==> config.mk <==
export PLATFORM = asap7
export DESIGN_NAME = sigmoid_bwd
export DESIGN_NICKNAME = d
export VERILOG_FILES = /design/src/rtl/sigmoid_bwd.sv
export SDC_FILE = /design/constraint.sdc
export NUM_CORES = 1
export LEC_CHECK = 0
export ABC_AREA = 1
export BUFFER_PORTS_ARGS = -buffer_cell BUFx2_ASAP7_75t_R
export CAP_MARGIN = 20
export CORE_MARGIN = 1
export CORE_UTILIZATION = 62
export CORNER = TC
export DETAILED_ROUTE_END_ITERATION = 8
export HOLD_SLACK_MARGIN = 8.0
export PLACE_DENSITY = 0.82
export SLEW_MARGIN = 20
export SYNTH_ARGS = -nofsm -noshare
export SYNTH_HDL_FRONTEND = slang
export SYNTH_SLANG_ARGS = --single-unit
==> constraint.sdc <==
# times in ps, capacitances in fF
create_clock -name clk -period 1600 [get_ports clk]
set_input_delay 80 -clock clk [delete_from_list [all_inputs] [get_ports clk]]
set_output_delay 80 -clock clk [all_outputs]
set_load 2 [all_outputs]
==> src/rtl/sigmoid_bwd.sv <==
// sigmoid_bwd: gradient of the piecewise-linear FP32 sigmoid, g * slope(x), via one shared FP multiplier.
// Optional NaN bypass enabled by defining SIGMOID_BWD_NAN_EN.
`default_nettype none

module sigmoid_bwd #(
    parameter logic [31:0] SLOPE_OUTER = 32'h3D19999A,
    parameter logic [31:0] SLOPE_INNER = 32'h3E428F5C
) (
    input  logic        clk,
    input  logic        rst_n,
    input  logic        in_valid,
    output logic        in_ready,
    input  logic [31:0] x_in,
    input  logic [31:0] g_in,
    output logic        out_valid,
    input  logic        out_ready,
    output logic [31:0] grad_out,
    output logic [2:0]  region,
    output logic        mul_exc,
    output logic        nan_flag
);

    typedef enum logic [1:0] {S_IDLE, S_CLASS, S_MUL, S_DONE} state_e;

    state_e              state_q;
    logic [31:0]         x_q, g_q, slope_q;
    logic                bypass_q, mul_step_q, nan_hit_q;
    logic [47:0]         prod_q;
    logic signed [9:0]   exp_q;
    logic                sign_q, spec_inf_q, spec_zero_q;
    logic                in_ready_q, out_valid_q, mul_exc_q, nan_q;
    logic [31:0]         grad_q;
    logic [2:0]          region_q;

    logic [2:0]          region_d;
    logic [31:0]         slope_d;
    logic                nan_d;
    logic [31:0]         mul_res_d;
    logic                mul_flag_d;

    // Strict less-than against -5, -2, 2, 5 on sign/magnitude bits; -0 lands in the centre.
    always_comb begin
        logic lt_m5, lt_m2, lt_p2, lt_p5;
        lt_m5 = x_q[31] & (x_q[30:0] > 31'h40A00000);
        lt_m2 = x_q[31] & (x_q[30:0] > 31'h40000000);
        lt_p2 = x_q[31] | (x_q[30:0] < 31'h40000000);
        lt_p5 = x_q[31] | (x_q[30:0] < 31'h40A00000);
        region_d = 3'd4;
        slope_d  = 32'h0;
        if (lt_m5) begin
            region_d = 3'd0;
        end else if (lt_m2) begin
            region_d = 3'd1;
            slope_d  = SLOPE_OUTER;
        end else if (lt_p2) begin
            region_d = 3'd2;
            slope_d  = SLOPE_INNER;
        end else if (lt_p5) begin
            region_d = 3'd3;
            slope_d  = SLOPE_OUTER;
        end
    end

`ifdef SIGMOID_BWD_NAN_EN
    assign nan_d = ((x_q[30:23] == 8'hFF) && (x_q[22:0] != 23'h0)) ||
                   ((g_q[30:23] == 8'hFF) && (g_q[22:0] != 23'h0));
`else
    assign nan_d = 1'b0;
`endif

    // Second multiplier stage: normalise, round to nearest-even, flag overflow/underflow.
    always_comb begin
        logic              norm, guard, sticky, rnd;
        logic [22:0]       mant;
        logic [23:0]       mant_r;
        logic signed [9:0] exp_f;
        norm   = prod_q[47];
        if (norm) begin
            mant   = prod_q[46:24];
            guard  = prod_q[23];
            sticky = |prod_q[22:0];
        end else begin
            mant   = prod_q[45:23];
            guard  = prod_q[22];
            sticky = |prod_q[21:0];
        end
        rnd        = guard & (sticky | mant[0]);
        mant_r     = {1'b0, mant} + {23'h0, rnd};
        exp_f      = exp_q + $signed({9'h0, norm}) + $signed({9'h0, mant_r[23]});
        mul_res_d  = {sign_q, exp_f[7:0], mant_r[22:0]};
        mul_flag_d = 1'b0;
        if (spec_inf_q) begin
            mul_res_d  = {sign_q, 8'hFF, 23'h0};
            mul_flag_d = 1'b1;
        end else if (spec_zero_q) begin
            mul_res_d  = {sign_q, 31'h0};
        end else if (exp_f > 10'sd254) begin
            mul_res_d  = {sign_q, 8'hFF, 23'h0};
            mul_flag_d = 1'b1;
        end else if (exp_f < 10'sd1) begin
            mul_res_d  = {sign_q, 31'h0};
            mul_flag_d = 1'b1;
        end
    end

    always_ff @(posedge clk or negedge rst_n) begin
        if (!rst_n) begin
            state_q     <= S_IDLE;
            x_q         <= 32'h0;
            g_q         <= 32'h0;
            slope_q     <= 32'h0;
            bypass_q    <= 1'b0;
            mul_step_q  <= 1'b0;
            nan_hit_q   <= 1'b0;
            prod_q      <= 48'h0;
            exp_q       <= 10'sd0;
            sign_q      <= 1'b0;
            spec_inf_q  <= 1'b0;
            spec_zero_q <= 1'b0;
            in_ready_q  <= 1'b1;
            out_valid_q <= 1'b0;
            grad_q      <= 32'h0;
            region_q    <= 3'd0;
            mul_exc_q   <= 1'b0;
            nan_q       <= 1'b0;
        end else begin
            case (state_q)
                S_IDLE: begin
                    if (in_valid) begin
                        x_q        <= x_in;
                        g_q        <= g_in;
                        in_ready_q <= 1'b0;
                        state_q    <= S_CLASS;
                    end
                end
                S_CLASS: begin
                    region_q   <= region_d;
                    slope_q    <= slope_d;
                    bypass_q   <= (slope_d == 32'h0);
                    nan_hit_q  <= nan_d;
                    mul_step_q <= 1'b0;
                    state_q    <= S_MUL;
                end
                S_MUL: begin
                    if (nan_hit_q) begin
                        grad_q      <= 32'h7FC00000;
                        region_q    <= 3'd0;
                        mul_exc_q   <= 1'b0;
                        nan_q       <= 1'b1;
                        out_valid_q <= 1'b1;
                        state_q     <= S_DONE;
                    end else if (!mul_step_q) begin
                        prod_q      <= {24'h0, 1'b1, g_q[22:0]} * {24'h0, 1'b1, slope_q[22:0]};
                        exp_q       <= $signed({2'b00, g_q[30:23]}) + $signed({2'b00, slope_q[30:23]}) - 10'sd127;
                        sign_q      <= g_q[31] ^ slope_q[31];
                        spec_inf_q  <= (g_q[30:23] == 8'hFF) || (slope_q[30:23] == 8'hFF);
                        spec_zero_q <= (g_q[30:23] == 8'h00) || (slope_q[30:23] == 8'h00);
                        mul_step_q  <= 1'b1;
                    end else begin
                        grad_q      <= bypass_q ? 32'h0 : mul_res_d;
                        mul_exc_q   <= bypass_q ? 1'b0 : mul_flag_d;
                        nan_q       <= 1'b0;
                        mul_step_q  <= 1'b0;
                        out_valid_q <= 1'b1;
                        state_q     <= S_DONE;
                    end
                end
                S_DONE: begin
                    if (out_ready) begin
                        out_valid_q <= 1'b0;
                        in_ready_q  <= 1'b1;
                        state_q     <= S_IDLE;
                    end
                end
                default: state_q <= S_IDLE;
            endcase
        end
    end

    assign in_ready  = in_ready_q;
    assign out_valid = out_valid_q;
    assign grad_out  = grad_q;
    assign region    = region_q;
    assign mul_exc   = mul_exc_q;

`ifdef SIGMOID_BWD_NAN_EN
    assign nan_flag = nan_q;
`else
    assign nan_flag = 1'b0;
`endif

endmodule

`default_nettype wire

Word level (Yosys, flattened, before mapping)
Index checks and enable logic that the tools add are counted.
{"block": "word_totals", "ff_bits": 199, "inputBits": 68, "output_inout_bits": 39}
{"block": "op_classes", "eq_ne": 8, "n_bitwise": 9, "addsub": 5, "n_lt_le_gt_ge": 6, "n_reduce_logical": 18, "muxes": 36, "mul": 1}
{"cell": "31-bit two-way mux", "n": 4}
{"cell": "32-bit two-way mux", "n": 3}
{"cell": "30-bit two-way mux", "n": 3}
{"cell": "31-bit greater-than comparator, second input constant", "n": 2}
{"cell": "31-bit less-than comparator, second input constant", "n": 2}
{"cell": "24-bit by 24-bit multiplier with 48-bit output", "n": 1}
{"cell": "32-bit logical NOT", "n": 1}
{"cell": "23-bit by 1-bit adder with 24-bit output", "n": 1}
{"cell": "23-bit two-way mux", "n": 1}
{"cell": "23-bit OR reduction", "n": 1}
{"cell": "22-bit OR reduction", "n": 1}
{"cell": "10-bit by 2-bit adder with 10-bit output", "n": 2}
{"cell": "8-bit == test, second input constant", "n": 2}
{"cell": "8-bit logical NOT", "n": 2}
{"cell": "3-bit two-way mux", "n": 5}
{"cell": "1-bit two-way mux", "n": 13}
{"cell": "10-bit by 9-bit greater-than comparator with 1-bit output, second input constant", "n": 1}
{"cell": "10-bit by 2-bit less-than comparator with 1-bit output, second input constant", "n": 1}
{"cell": "9-bit by 7-bit subtractor with 10-bit output, second input constant", "n": 1}
{"cell": "8-bit by 8-bit adder with 9-bit output", "n": 1}
{"cell": "3-bit AND reduction", "n": 3}
{"cell": "2-bit one-hot mux with 4 select lines", "n": 1}
{"cell": "2-bit AND reduction", "n": 4}
{"cell": "2-bit two-way mux", "n": 3}
{"cell": "other kinds (11)", "n": 24}

Logic depth before layout (Yosys ltp)
Gate-level depths: netlist of the first run.
{"block": "logic_depth", "depth_word": 13, "depth_mapped": 38, "depth_no_buf": 36}

Least setup slack after synthesis of the first run
No wires, ideal clock.
{"block": "synth_timing", "kind": "register to register", "startpoint": "register slope_q[28] (netlist name)", "endpoint": "register prod_q[40]", "setup_ps": 19.2, "required_time_ps": 1580.8, "t_arrival_ps": 976.8, "n_path_buf": 4, "setup_slack_ps": 604.1, "synth_period_minus_slack_ps": 995.9, "stages_incl_launch_ff": 30, "cell_sequence": "DFFASRHQNx1 > BUFx12f > BUFx2 > BUFx2 > BUFx2 > NOR2x1 > INVx1 > FAx1 > FAx1 > INVx1 > FAx1 > INVx1 > FAx1 > INVx1 > FAx1 > INVx1 > FAx1 > INVx1 > FAx1 > XOR2x2 > AND2x2 > AO21x1 > AND2x2 > OR3x1 > INVx1 > OAI21x1 > AO21x1 > AO21x1 > XOR2x2 > AO21x1"}
{"item": "to (signal assigned)", "line": "153", "text": "prod_q <= {24'h0, 1'b1, g_q[22:0]} * {24'h0, 1'b1, slope_q[22:0]};"}
{"item": "to (decl)", "line": "28", "text": "logic [47:0] prod_q;"}

==> results of run 1 <==
==> cell type report <==
cell class | instances | area [um2] | area share
clock inverter | 15 | 2.799 | 0.007958
sequential | 167 | 63.31 | 0.1800
tie | 168 | 7.348 | 0.02089
multi-input combinational | 1878 | 232.3 | 0.6603
clock buffer | 17 | 5.307 | 0.01509
tap | 168 | 4.899 | 0.01393
timing repair buffer | 127 | 10.35 | 0.02943
inverter | 579 | 25.50 | 0.07249
==> synth_stat cells, types with 3 or more instances <==
library cell and number:
NAND2x1 111, XOR2x1 8, BUFx2 64, XOR2x2 289
AND3x1 71, OAI22x1 3, MAJx2 4, AND2x2 171
INVx2 5, NAND2x2 10, AND5x1 9, AO22x1 3
INVx1 572, BUFx6f 7, AOI22x1 10, BUFx4f 3
AOI21x1 73, NOR3x1 5, AO32x1 59, OA21x2 49
OR3x1 25, AND4x1 9, FAx1 281, OR2x2 21
DFFASRHQNx1 167, NOR2x1 298, OA211x2 3, AO221x1 12
OAI21x1 54, NOR2x2 16, AO21x1 233, AO21x2 3
NAND3x1 6, XNOR2x2 29
==> per-layer routing <==
layer  global-route usage  wire length (um)
M7                      0                 0
M6                      0                 3
M5                0.02857               198
M4                0.04519              1010
M3                 0.2939              3600
M2                 0.3015              2057
==> worst min path at each step <==
stage	startpoint	cells past startpoint	slack, ps	to
floorplan	rst_n	0	53	in_ready
global placement	prod_q[3]	1	56	prod_q[3]
detailed placement	prod_q[3]	1	56	prod_q[3]
CTS	g_in[4]	2	8	g_q[4]
global route	g_in[0]	2	8	g_q[0]
finish	rst_n	1	12	grad_out[15]
==> logic make-up (layout without fill, tap and decap cells) <==
group,count (synthesis),after routing,share of synthesized area
AOI/OAI and AO/OA,505,505,0.1591
xor gates and xnor gates,328,328,0.1608
adders and majority gates,285,285,0.1764
buffers and inverters,659,738,0.09895
DFF,167,167,0.1929
other,2,168,0.0002666
and+or+nand+nor,760,760,0.2116
==> per-stage QoR <==
| stage | cells | area, um2 | hold slack, ps | utilization |
|---|---|---|---|---|
| 2_1_floorplan | 2872 | 335.4 | 53.33 | - |
| 5_1_grt | 3119 | 351.8 | 8.090 | 0.6759 |
| 3_5_place_dp | 3074 | 341.9 | 56.49 | 0.6569 |
| 3_3_place_gp | 3074 | 341.9 | 55.92 | 0.6569 |
| 4_1_cts | 3111 | 350.4 | 8.296 | 0.6732 |
| 6_report | 3119 | 351.8 | 11.77 | 0.6759 |
==> flip-flops by register name, summed over array words and instances, names as in the netlist, 2 cells and up <==
signal,count
grad_out,32
region,2
slope_q,3
g_q,32
prod_q,47
state_q,2
x_q,32
exp_q,9
==> summary.md, run 1 <==
| Metric | Value |
|---|---|
| Die ar. | 625.3 um2 |
| Total number of vias | 22817 |
| Synth area leaders | DFFASRHQNx1, FAx1, XOR2x2 |
| Clk sinks | 167 |
| Rel. slew slack | 0.2771 |
| Final critical-path setup slack | 515.2 ps |
| Worst slew pin tran | 231.3 ps |
| Dpl hpwl | 5737 um |
| Hold Violations, Final | 0 |
| DRT Pass-1 Iters | 5 |
| Status | finished clean |
| Crit-path cells | BUFx3 -> NOR2x1 -> INVx1 -> FAx1 -> FAx1 -> FAx1 -> FAx1 -> INVx1 -> FAx1 -> INVx1 -> FAx1 -> INVx1 -> FAx1 -> XOR2x2 -> AND2x2 -> AND2x2 -> AO221x1 -> AOI21x1 -> OAI21x1 -> AO21x1 -> XOR2x2 -> AO21x1 |
| CP bufs+invs | 5 |
| RePlAce Congestion | 0.6821 |
| Starting density of the core | 0.6304 |
| Vias per inst | 7.315 |
| Hold-fix buffers at CTS | 5 |
| Synth async-reset ratio | 1.000 |
| CP max stage delay | 86 ps |
| Global-route wire length before repair | 10890 um |
| Setup_tns | 0 ps |
| CP startpoint kind | register |
| DRC Markers | 0 |
| Critical path depth | 22 |
| Post-route ant nets | 0 |
| RSZ-0062 raised after global routing | false |
| Input/output buffers | 105 |
| Area grow syn2layout | 7.207% |
| CTS max path bufs | 2 |
| Worst EP required | 1661 ps |
| Sequential share of the synthesized area | 0.1929 |
| WL per Instance | 2.203 um |
| Most common cell after layout, fill and taps aside | INVx1 |
| Layout Nets | 3287 |
| Setup crit end kind | register |
| CTS Buf Count | 17 |
| Hold Crit Class | input port to async pin |
| Post-Synthesis Cells | 2706 |
| Reg2reg setup slack | 515 ps |
| Critical path's slowest cell | FAx1 |
| Worst reg-to-reg path cell count | 22 |
| Synthesized area | 328.1 um2 |
| Max-capacitance violation count | 0 |
| Die width | 25.01 um |
| CP delay by family, top | adder cells |
| Synth Register Bits | 167 |
| DRT Wirelength | 6870 um |
| Antenna cells | 0 |
| Crit Path Category | register to register |
| Beginning of the critical path | slope_q[24] |
| Fillers | 2531 |
| CTS resizes | 0 |
| Final Critical Period | 1085 ps |
| Largest net degree at the start of global routing | 91 |
| Root buffer cell | BUFx8 |
| H-tree levels | 4 |
| FMAX | 921.8 MHz |
| Cell variety after synth | 50 |
| Worst flop-to-flop path endpoint | prod_q[44] |
| Post CTS Setup Buffer Count | 0 |
| Die height | 25.01 um |
| Dominant synthesized flop cell | DFFASRHQNx1 |
| Number of warning messages in the yosys log | 1 |
| Top cell by count, worst path | FAx1 |
| Final Max Slew Viols | 0 |
| Clk Latency, worst-skew pair | 87 ps |
| Final Skew | 12.33 ps |
| Pre-CTS WS | 545.8 ps |
| Most frequent cells in the layout | INVx1, NOR2x1, XOR2x2 |
| CP Capture Point | prod_q[44] |
| GRT Total Usage | 0.1373 |
| Worst Path Max Fanout | 31 |
| Grt total ovfl | 0 |
| Period utilization | 0.6780 |
| Syn_area_per_cell | 0.1213 um2 |
| Io pins | 107 |
| Yosys top cell area share | 0.1929 |
| Row count | 84 |
| Vias in the first global route | 21421 |
| Drt initial violations | 752 |
| Core Area | 520.5 um2 |
| Worst R2R Start | slope_q[24] |
| CTS tree | built |
| Area leader, netlist | DFFASRHQNx1 |
| Arr. time, crit path | 1146 ps |
| Share of cells above drive strength 1 | 0.2606 |
| Setup violations, final | 0 |
| CTS clk-pin slew, worst paths | 14 ps |
Power of run 1 is not shown: default switching activity piles up to over one toggle a cycle in this logic, so the estimate is an artifact.
==> run 2: changes to the inputs <==
--- a/config.mk
+++ b/config.mk
@@ -5,7 +5,7 @@
 export SDC_FILE = /design/constraint.sdc
 export NUM_CORES = 1
 export LEC_CHECK = 0
-export ABC_AREA = 1
+export ABC_AREA = 0
 export BUFFER_PORTS_ARGS = -buffer_cell BUFx2_ASAP7_75t_R
 export CAP_MARGIN = 20
 export CORE_MARGIN = 1
==> constraint.sdc (replaced) <==
# times in ps, capacitances in fF
create_clock -name clk -period 1110 [get_ports clk]
set_input_delay 55.5 -clock clk [delete_from_list [all_inputs] [get_ports clk]]
set_output_delay 55.5 -clock clk [all_outputs]
set_load 2 [all_outputs]
==> run 2 against run 1 <==
Against the previous run:
- setup slack got worse by 480 ps
- first-iteration DRC count fell by 11%
- hold slack improved by 0.37 ps
- sequential share of layout area fell by 1.0 points
- largest cell class unchanged
==> summary.md, run 2 <==
| Metric | Value |
|---|---|
| CP Capture Point | prod_q[45] |
| DRC Markers | 0 |
| Most frequent cells in the layout | INVx1, FAx1, BUFx2 |
| Most frequent cell after synthesis | INVx1 |
| Hold Violations, Final | 0 |
| Worst EP required | 1179 ps |
| Starting density of the core | 0.6232 |
| Final Max Slew Viols | 0 |
| Sequential share of the synthesized area | 0.1880 |
| Root buffer cell | BUFx8 |
| CTS clk-pin slew, worst paths | 16 ps |
| Largest net degree at the start of global routing | 112 |
| H-tree levels | 4 |
| CTS max path bufs | 2 |
| Cell variety after synth | 47 |
| Rel. slew slack | 0.04082 |
| Largest reg by FF count | prod_q |
| Vias in the first global route | 22994 |
| Drt initial violations | 669 |
| Row count | 86 |
| Worst reg-to-reg path cell count | 23 |
| Synth area leaders | DFFASRHQNx1, FAx1, XNOR2x2 |
| Vias per inst | 7.410 |
| WL per Instance | 2.207 um |
| FMAX | 932.6 MHz |
| Syn_area_per_cell | 0.1222 um2 |
| CTS tree | built |
| Synthesized area | 336.8 um2 |
| Die ar. | 640.4 um2 |
| Synth async-reset ratio | 1.000 |
| Grt total ovfl | 0 |
| Setup crit end kind | register |
| Hold Crit Class | input port to register |
| Commonest cells in the synthesized netlist | INVx1, FAx1, XNOR2x2 |
| Final Skew | 27.49 ps |
| DRT Wirelength | 7375 um |
| Crit Path Category | register to register |
| Worst Path Max Fanout | 38 |
| Worst R2R Start | slope_q[24] |
| Post-Synthesis Cells | 2757 |
| CP startpoint kind | register |
| Post-route ant nets | 0 |
| Number of warning messages in the yosys log | 1 |
| Status | finished clean |
| Synth Register Bits | 167 |
| RSZ-0062 raised after global routing | false |
| Worst flop-to-flop path endpoint | prod_q[45] |
| Worst slew pin tran | 306.9 ps |
| Io pins | 107 |
| CTS Buf Count | 17 |
| Final Critical Period | 1072 ps |
| Beginning of the critical path | slope_q[24] |
| Setup violations, final | 0 |
| Share of cells above drive strength 1 | 0.3681 |
| Period utilization | 0.9660 |
| Max reg flops | 47 |
| Global-route wire length before repair | 11760 um |
| Input/output buffers | 105 |
| Antenna cells | 0 |
| Yosys top cell area share | 0.1880 |
| Reg2reg setup slack | 38 ps |
| Dpl hpwl | 5915 um |
| Setup_tns | 0 ps |
| Dominant synthesized flop cell | DFFASRHQNx1 |
| Die width | 25.31 um |
| Most common cell after layout, fill and taps aside | INVx1 |
| GRT Total Usage | 0.1415 |
| CTS resizes | 0 |
| Clk Latency, worst-skew pair | 100 ps |
| Total number of vias | 24764 |
| Die height | 25.31 um |
| RePlAce Congestion | 0.6394 |
| DRT Pass-1 Iters | 5 |
| Arr. time, crit path | 1142 ps |
| Layout Nets | 3507 |
| Area leader, netlist | DFFASRHQNx1 |
| Core Area | 540.4 um2 |
| Area grow syn2layout | 10.85% |
| Max-capacitance violation count | 0 |
| Clk sinks | 167 |
run 2: worst min-delay path by stage:
stage	from	endpoint	cells past startpoint
CTS	g_in[27]	g_q[27]	4
detailed placement	grad_out[19]	grad_out[19]	1
global route	g_in[27]	g_q[27]	4
global placement	grad_out[2]	grad_out[2]	1
finish	g_in[9]	g_q[9]	3
floorplan	rst_n	in_ready	0
run 2: per-stage QoR:
stage                     instances  hold WS (ps)  setup WS [ps]  utilization  area (um2)
after floorplan                2923         28.83          35.34            -       344.0
after global routing           3342         7.883          1.388       0.6907       373.3
after global placement         3137         56.91          62.11       0.6531       352.9
final                          3342         12.13          37.71       0.6907       373.3
after CTS                      3331         8.068          30.11       0.6891       372.4
after detailed placement       3137         57.23          48.40       0.6531       352.9
run 2: routing by layer:
| layer | global-route usage | wire length, um |
|---|---|---|
| M7 | 0 | 0 |
| M6 | 0 | 3 |
| M5 | 0.03029 | 205 |
| M4 | 0.05169 | 1175 |
| M3 | 0.2941 | 3752 |
| M2 | 0.3158 | 2238 |
run 2: cell type report:
| cell class | count | area [um2] |
|---|---|---|
| Fill cell | 2558 | 167.1 |
| Inverter | 503 | 22.06 |
| Clock buffer | 20 | 5.890 |
| Sequential cell | 167 | 63.31 |
| Clock inverter | 11 | 1.677 |
| Timing Repair Buffer | 341 | 26.30 |
| Multi-Input combinational cell | 1960 | 241.7 |
| Tie cell | 168 | 7.348 |
| Tap cell | 172 | 5.016 |
run 2: critical path, cell delays in order (launching register included):
cell	delay (ps)
DFFASRHQNx1	68
BUFx10	37
NOR2x1	45
INVx1	44
FAx1	78
FAx1	79
FAx1	73
FAx1	71
INVx1	20
FAx1	42
INVx1	20
FAx1	79
INVx1	20
FAx1	61
BUFx3	26
XNOR2x2	40
OR2x2	28
OR3x1	41
OA21x2	32
OA21x2	25
OA21x2	20
OA222x2	32
XOR2x2	34
AO21x1	18
run 2: what timing repair did:
item / CTS / global route
setup endpoints to repair: 0 / 4
setup buffers: 0 / 7
endpoints found under the hold margin: 123 / 16
hold buffers: 163 / 4
run 2: cells by family (layout without fill, tap and decap cells):
family,count (synthesis),in the layout,share of synthesized area
xor gates and xnor gates,322,322,0.1534
buffers and inverters,628,875,0.09408
DFF,167,167,0.1880
AOI/OAI and AO/OA,526,526,0.1665
adders and majority gates,337,337,0.1921
and+or+nand+nor,775,775,0.2056
other,2,168,0.0002598
Power of run 2 is left out for the same reason.
==> run 3: changes to the inputs <==
--- a/config.mk
+++ b/config.mk
@@ -8,12 +8,14 @@
 export ABC_AREA = 0
 export BUFFER_PORTS_ARGS = -buffer_cell BUFx2_ASAP7_75t_R
 export CAP_MARGIN = 20
+export CELL_PAD_IN_SITES_DETAIL_PLACEMENT = 1
+export CELL_PAD_IN_SITES_GLOBAL_PLACEMENT = 1
 export CORE_MARGIN = 1
-export CORE_UTILIZATION = 62
+export CORE_UTILIZATION = 51
 export CORNER = TC
 export DETAILED_ROUTE_END_ITERATION = 8
 export HOLD_SLACK_MARGIN = 8.0
-export PLACE_DENSITY = 0.82
+export PLACE_DENSITY_LB_ADDON = 0.1
 export SLEW_MARGIN = 20
 export SYNTH_ARGS = -nofsm -noshare
 export SYNTH_HDL_FRONTEND = slang
==> run 3 against run 2 <==
Against the previous run:
- wire length rose by 15%
- global-route usage down 0.86 points
- hold slack worse by 0.75 ps
- clock skew is 2.3 ps lower
- first-iteration DRC count fell by 2.5%
- non-clock buffer count grew 1
- die area rose by 20%
- count of clock-buffer cells in the layout is 2 lower
==> summary.md, run 3 (synthesized netlist as in run 2, its figures left out) <==
| Metric | Value |
|---|---|
| Global-route wire length before repair | 12920 um |
| CP delay by family, top | adder cells |
| DRC Markers | 0 |
| Max-capacitance violation count | 0 |
| Area grow syn2layout | 12.08% |
| Drt initial violations | 652 |
| CP max stage delay | 111 ps |
| Final Skew | 25.17 ps |
| Final Critical Period | 1080 ps |
| FF+latch area | 63.31 um2 |
| CTS clk-pin slew, worst paths | 17 ps |
| Vias in the first global route | 23355 |
| Core Area | 651.0 um2 |
| Rel. slew slack | 0.02276 |
| CTS max path bufs | 2 |
| Dpl hpwl | 6762 um |
| Crit Path Category | register to register |
| Die ar. | 767.1 um2 |
| Multi-input combinational cell area | 241.8 um2 |
| Worst EP required | 1177 ps |
| Most frequent cells in the layout | INVx1, FAx1, BUFx2 |
| Critical path's slowest cell | FAx1 |
| Finished Layout Cells | 3408 |
| Die width | 27.70 um |
| Largest net degree at the start of global routing | 111 |
| Grt total ovfl | 0 |
| Worst slew pin tran | 312.7 ps |
| Period utilization | 0.9732 |
| Post-route ant nets | 0 |
| Input/output buffers | 105 |
| Hold Violations, Final | 0 |
| RePlAce Congestion | 0.6272 |
| Row count | 94 |
| Most common cell after layout, fill and taps aside | INVx1 |
| WL per Instance | 2.484 um |
| DRT Wirelength | 8465 um |
| Largest reg by FF count | prod_q |
| Pre-CTS WS | 28.05 ps |
| Die height | 27.70 um |
| Setup violations, final | 0 |
| Top cell by count, worst path | FAx1 |
| CTS Buf Count | 17 |
| Fillers | 4949 |
| Clk Latency, worst-skew pair | 100 ps |
| DRT Pass-1 Iters | 5 |
| Layout Nets | 3508 |
| Io pins | 107 |
| Final Max Slew Viols | 0 |
| Vias per inst | 7.185 |
| Final critical-path setup slack | 29.77 ps |
| Starting density of the core | 0.5173 |
| Crit-path cells | BUFx10 -> OR2x2 -> INVx1 -> FAx1 -> INVx1 -> FAx1 -> XOR2x2 -> FAx1 -> INVx1 -> FAx1 -> INVx1 -> FAx1 -> INVx1 -> FAx1 -> OR2x2 -> MAJx2 -> MAJx2 -> NAND2x1 -> AO32x1 -> AO21x1 -> AO21x1 -> AOI21x1 -> XOR2x2 -> AO21x1 |
| Status | finished clean |
| Antenna cells | 0 |
| CP bufs+invs | 6 |
| Dpl cells | 3199 |
| H-tree levels | 4 |
| Setup crit end kind | register |
| CP startpoint kind | register |
| Arr. time, crit path | 1148 ps |
| Hold Crit Class | input port to register |
| Clk sinks | 167 |
| Share of cells above drive strength 1 | 0.3695 |
| FMAX | 925.7 MHz |
| Max reg flops | 47 |
| Total number of vias | 24488 |
| CTS tree | built |
| Root buffer cell | BUFx8 |
| Final Util | 0.5798 |
| GRT Total Usage | 0.1329 |
| Worst Path Max Fanout | 50 |
[run 3: layer usage]
layer  GRT usage  part of all wire  wire [um]
M3        0.2689              0.50       4235
M4       0.03885              0.12        990
M7             0                 0          0
M5       0.01872             0.017        143
M6             0                 0          0
M2        0.3233              0.37       3095
[run 3: worst min-delay path, stage by stage]
cell,delay (ps)
BUFx2,16
BUFx2,17
BUFx2,17
AO21x1,20
[run 3: metrics by stage]
stage	area [um2]	hold slack, ps	setup TNS, ps
2_1_floorplan	344.0	28.83	0
3_3_place_gp	354.8	56.62	0
3_5_place_dp	354.8	57.24	0
4_1_cts	373.5	11.70	0
5_1_grt	377.5	6.543	-13.28
6_report	377.5	11.38	0
[run 3: final timing paths]
path	start	endpoint	slack [ps]	cells past startpoint
max	slope_q[24]	prod_q[38]	30	24
min	g_in[19]	g_q[19]	11	4
max reg2reg	slope_q[24]	prod_q[38]	30	24
min reg2reg	grad_out[7]	grad_out[7]	56	1
max in group asynchronous	rst_n	in_ready	949	5
min in group asynchronous	rst_n	prod_q[24]	20	4
[run 3: layout make-up]
| class | instances | share of cell area |
|---|---|---|
| Clock inverter | 14 | 0.009232 |
| Sequential cell | 167 | 0.1677 |
| Tap cell | 236 | 0.01823 |
| Tie cell | 168 | 0.01947 |
| Multi-Input combinational cell | 1960 | 0.6406 |
| Clock buffer | 18 | 0.01452 |
| Timing Repair Buffer | 342 | 0.07173 |
| Inverter | 503 | 0.05848 |
[run 3: repair_timing]
action | 4_1_cts | 5_1_grt
hold endpoints to repair | 109 | 28
gates resized for setup | 0 | 3
hold buffers | 134 | 27
setup endpoints to repair | 0 | 10
setup buffers | 0 | 14
Power of run 3 is left out for the same reason.
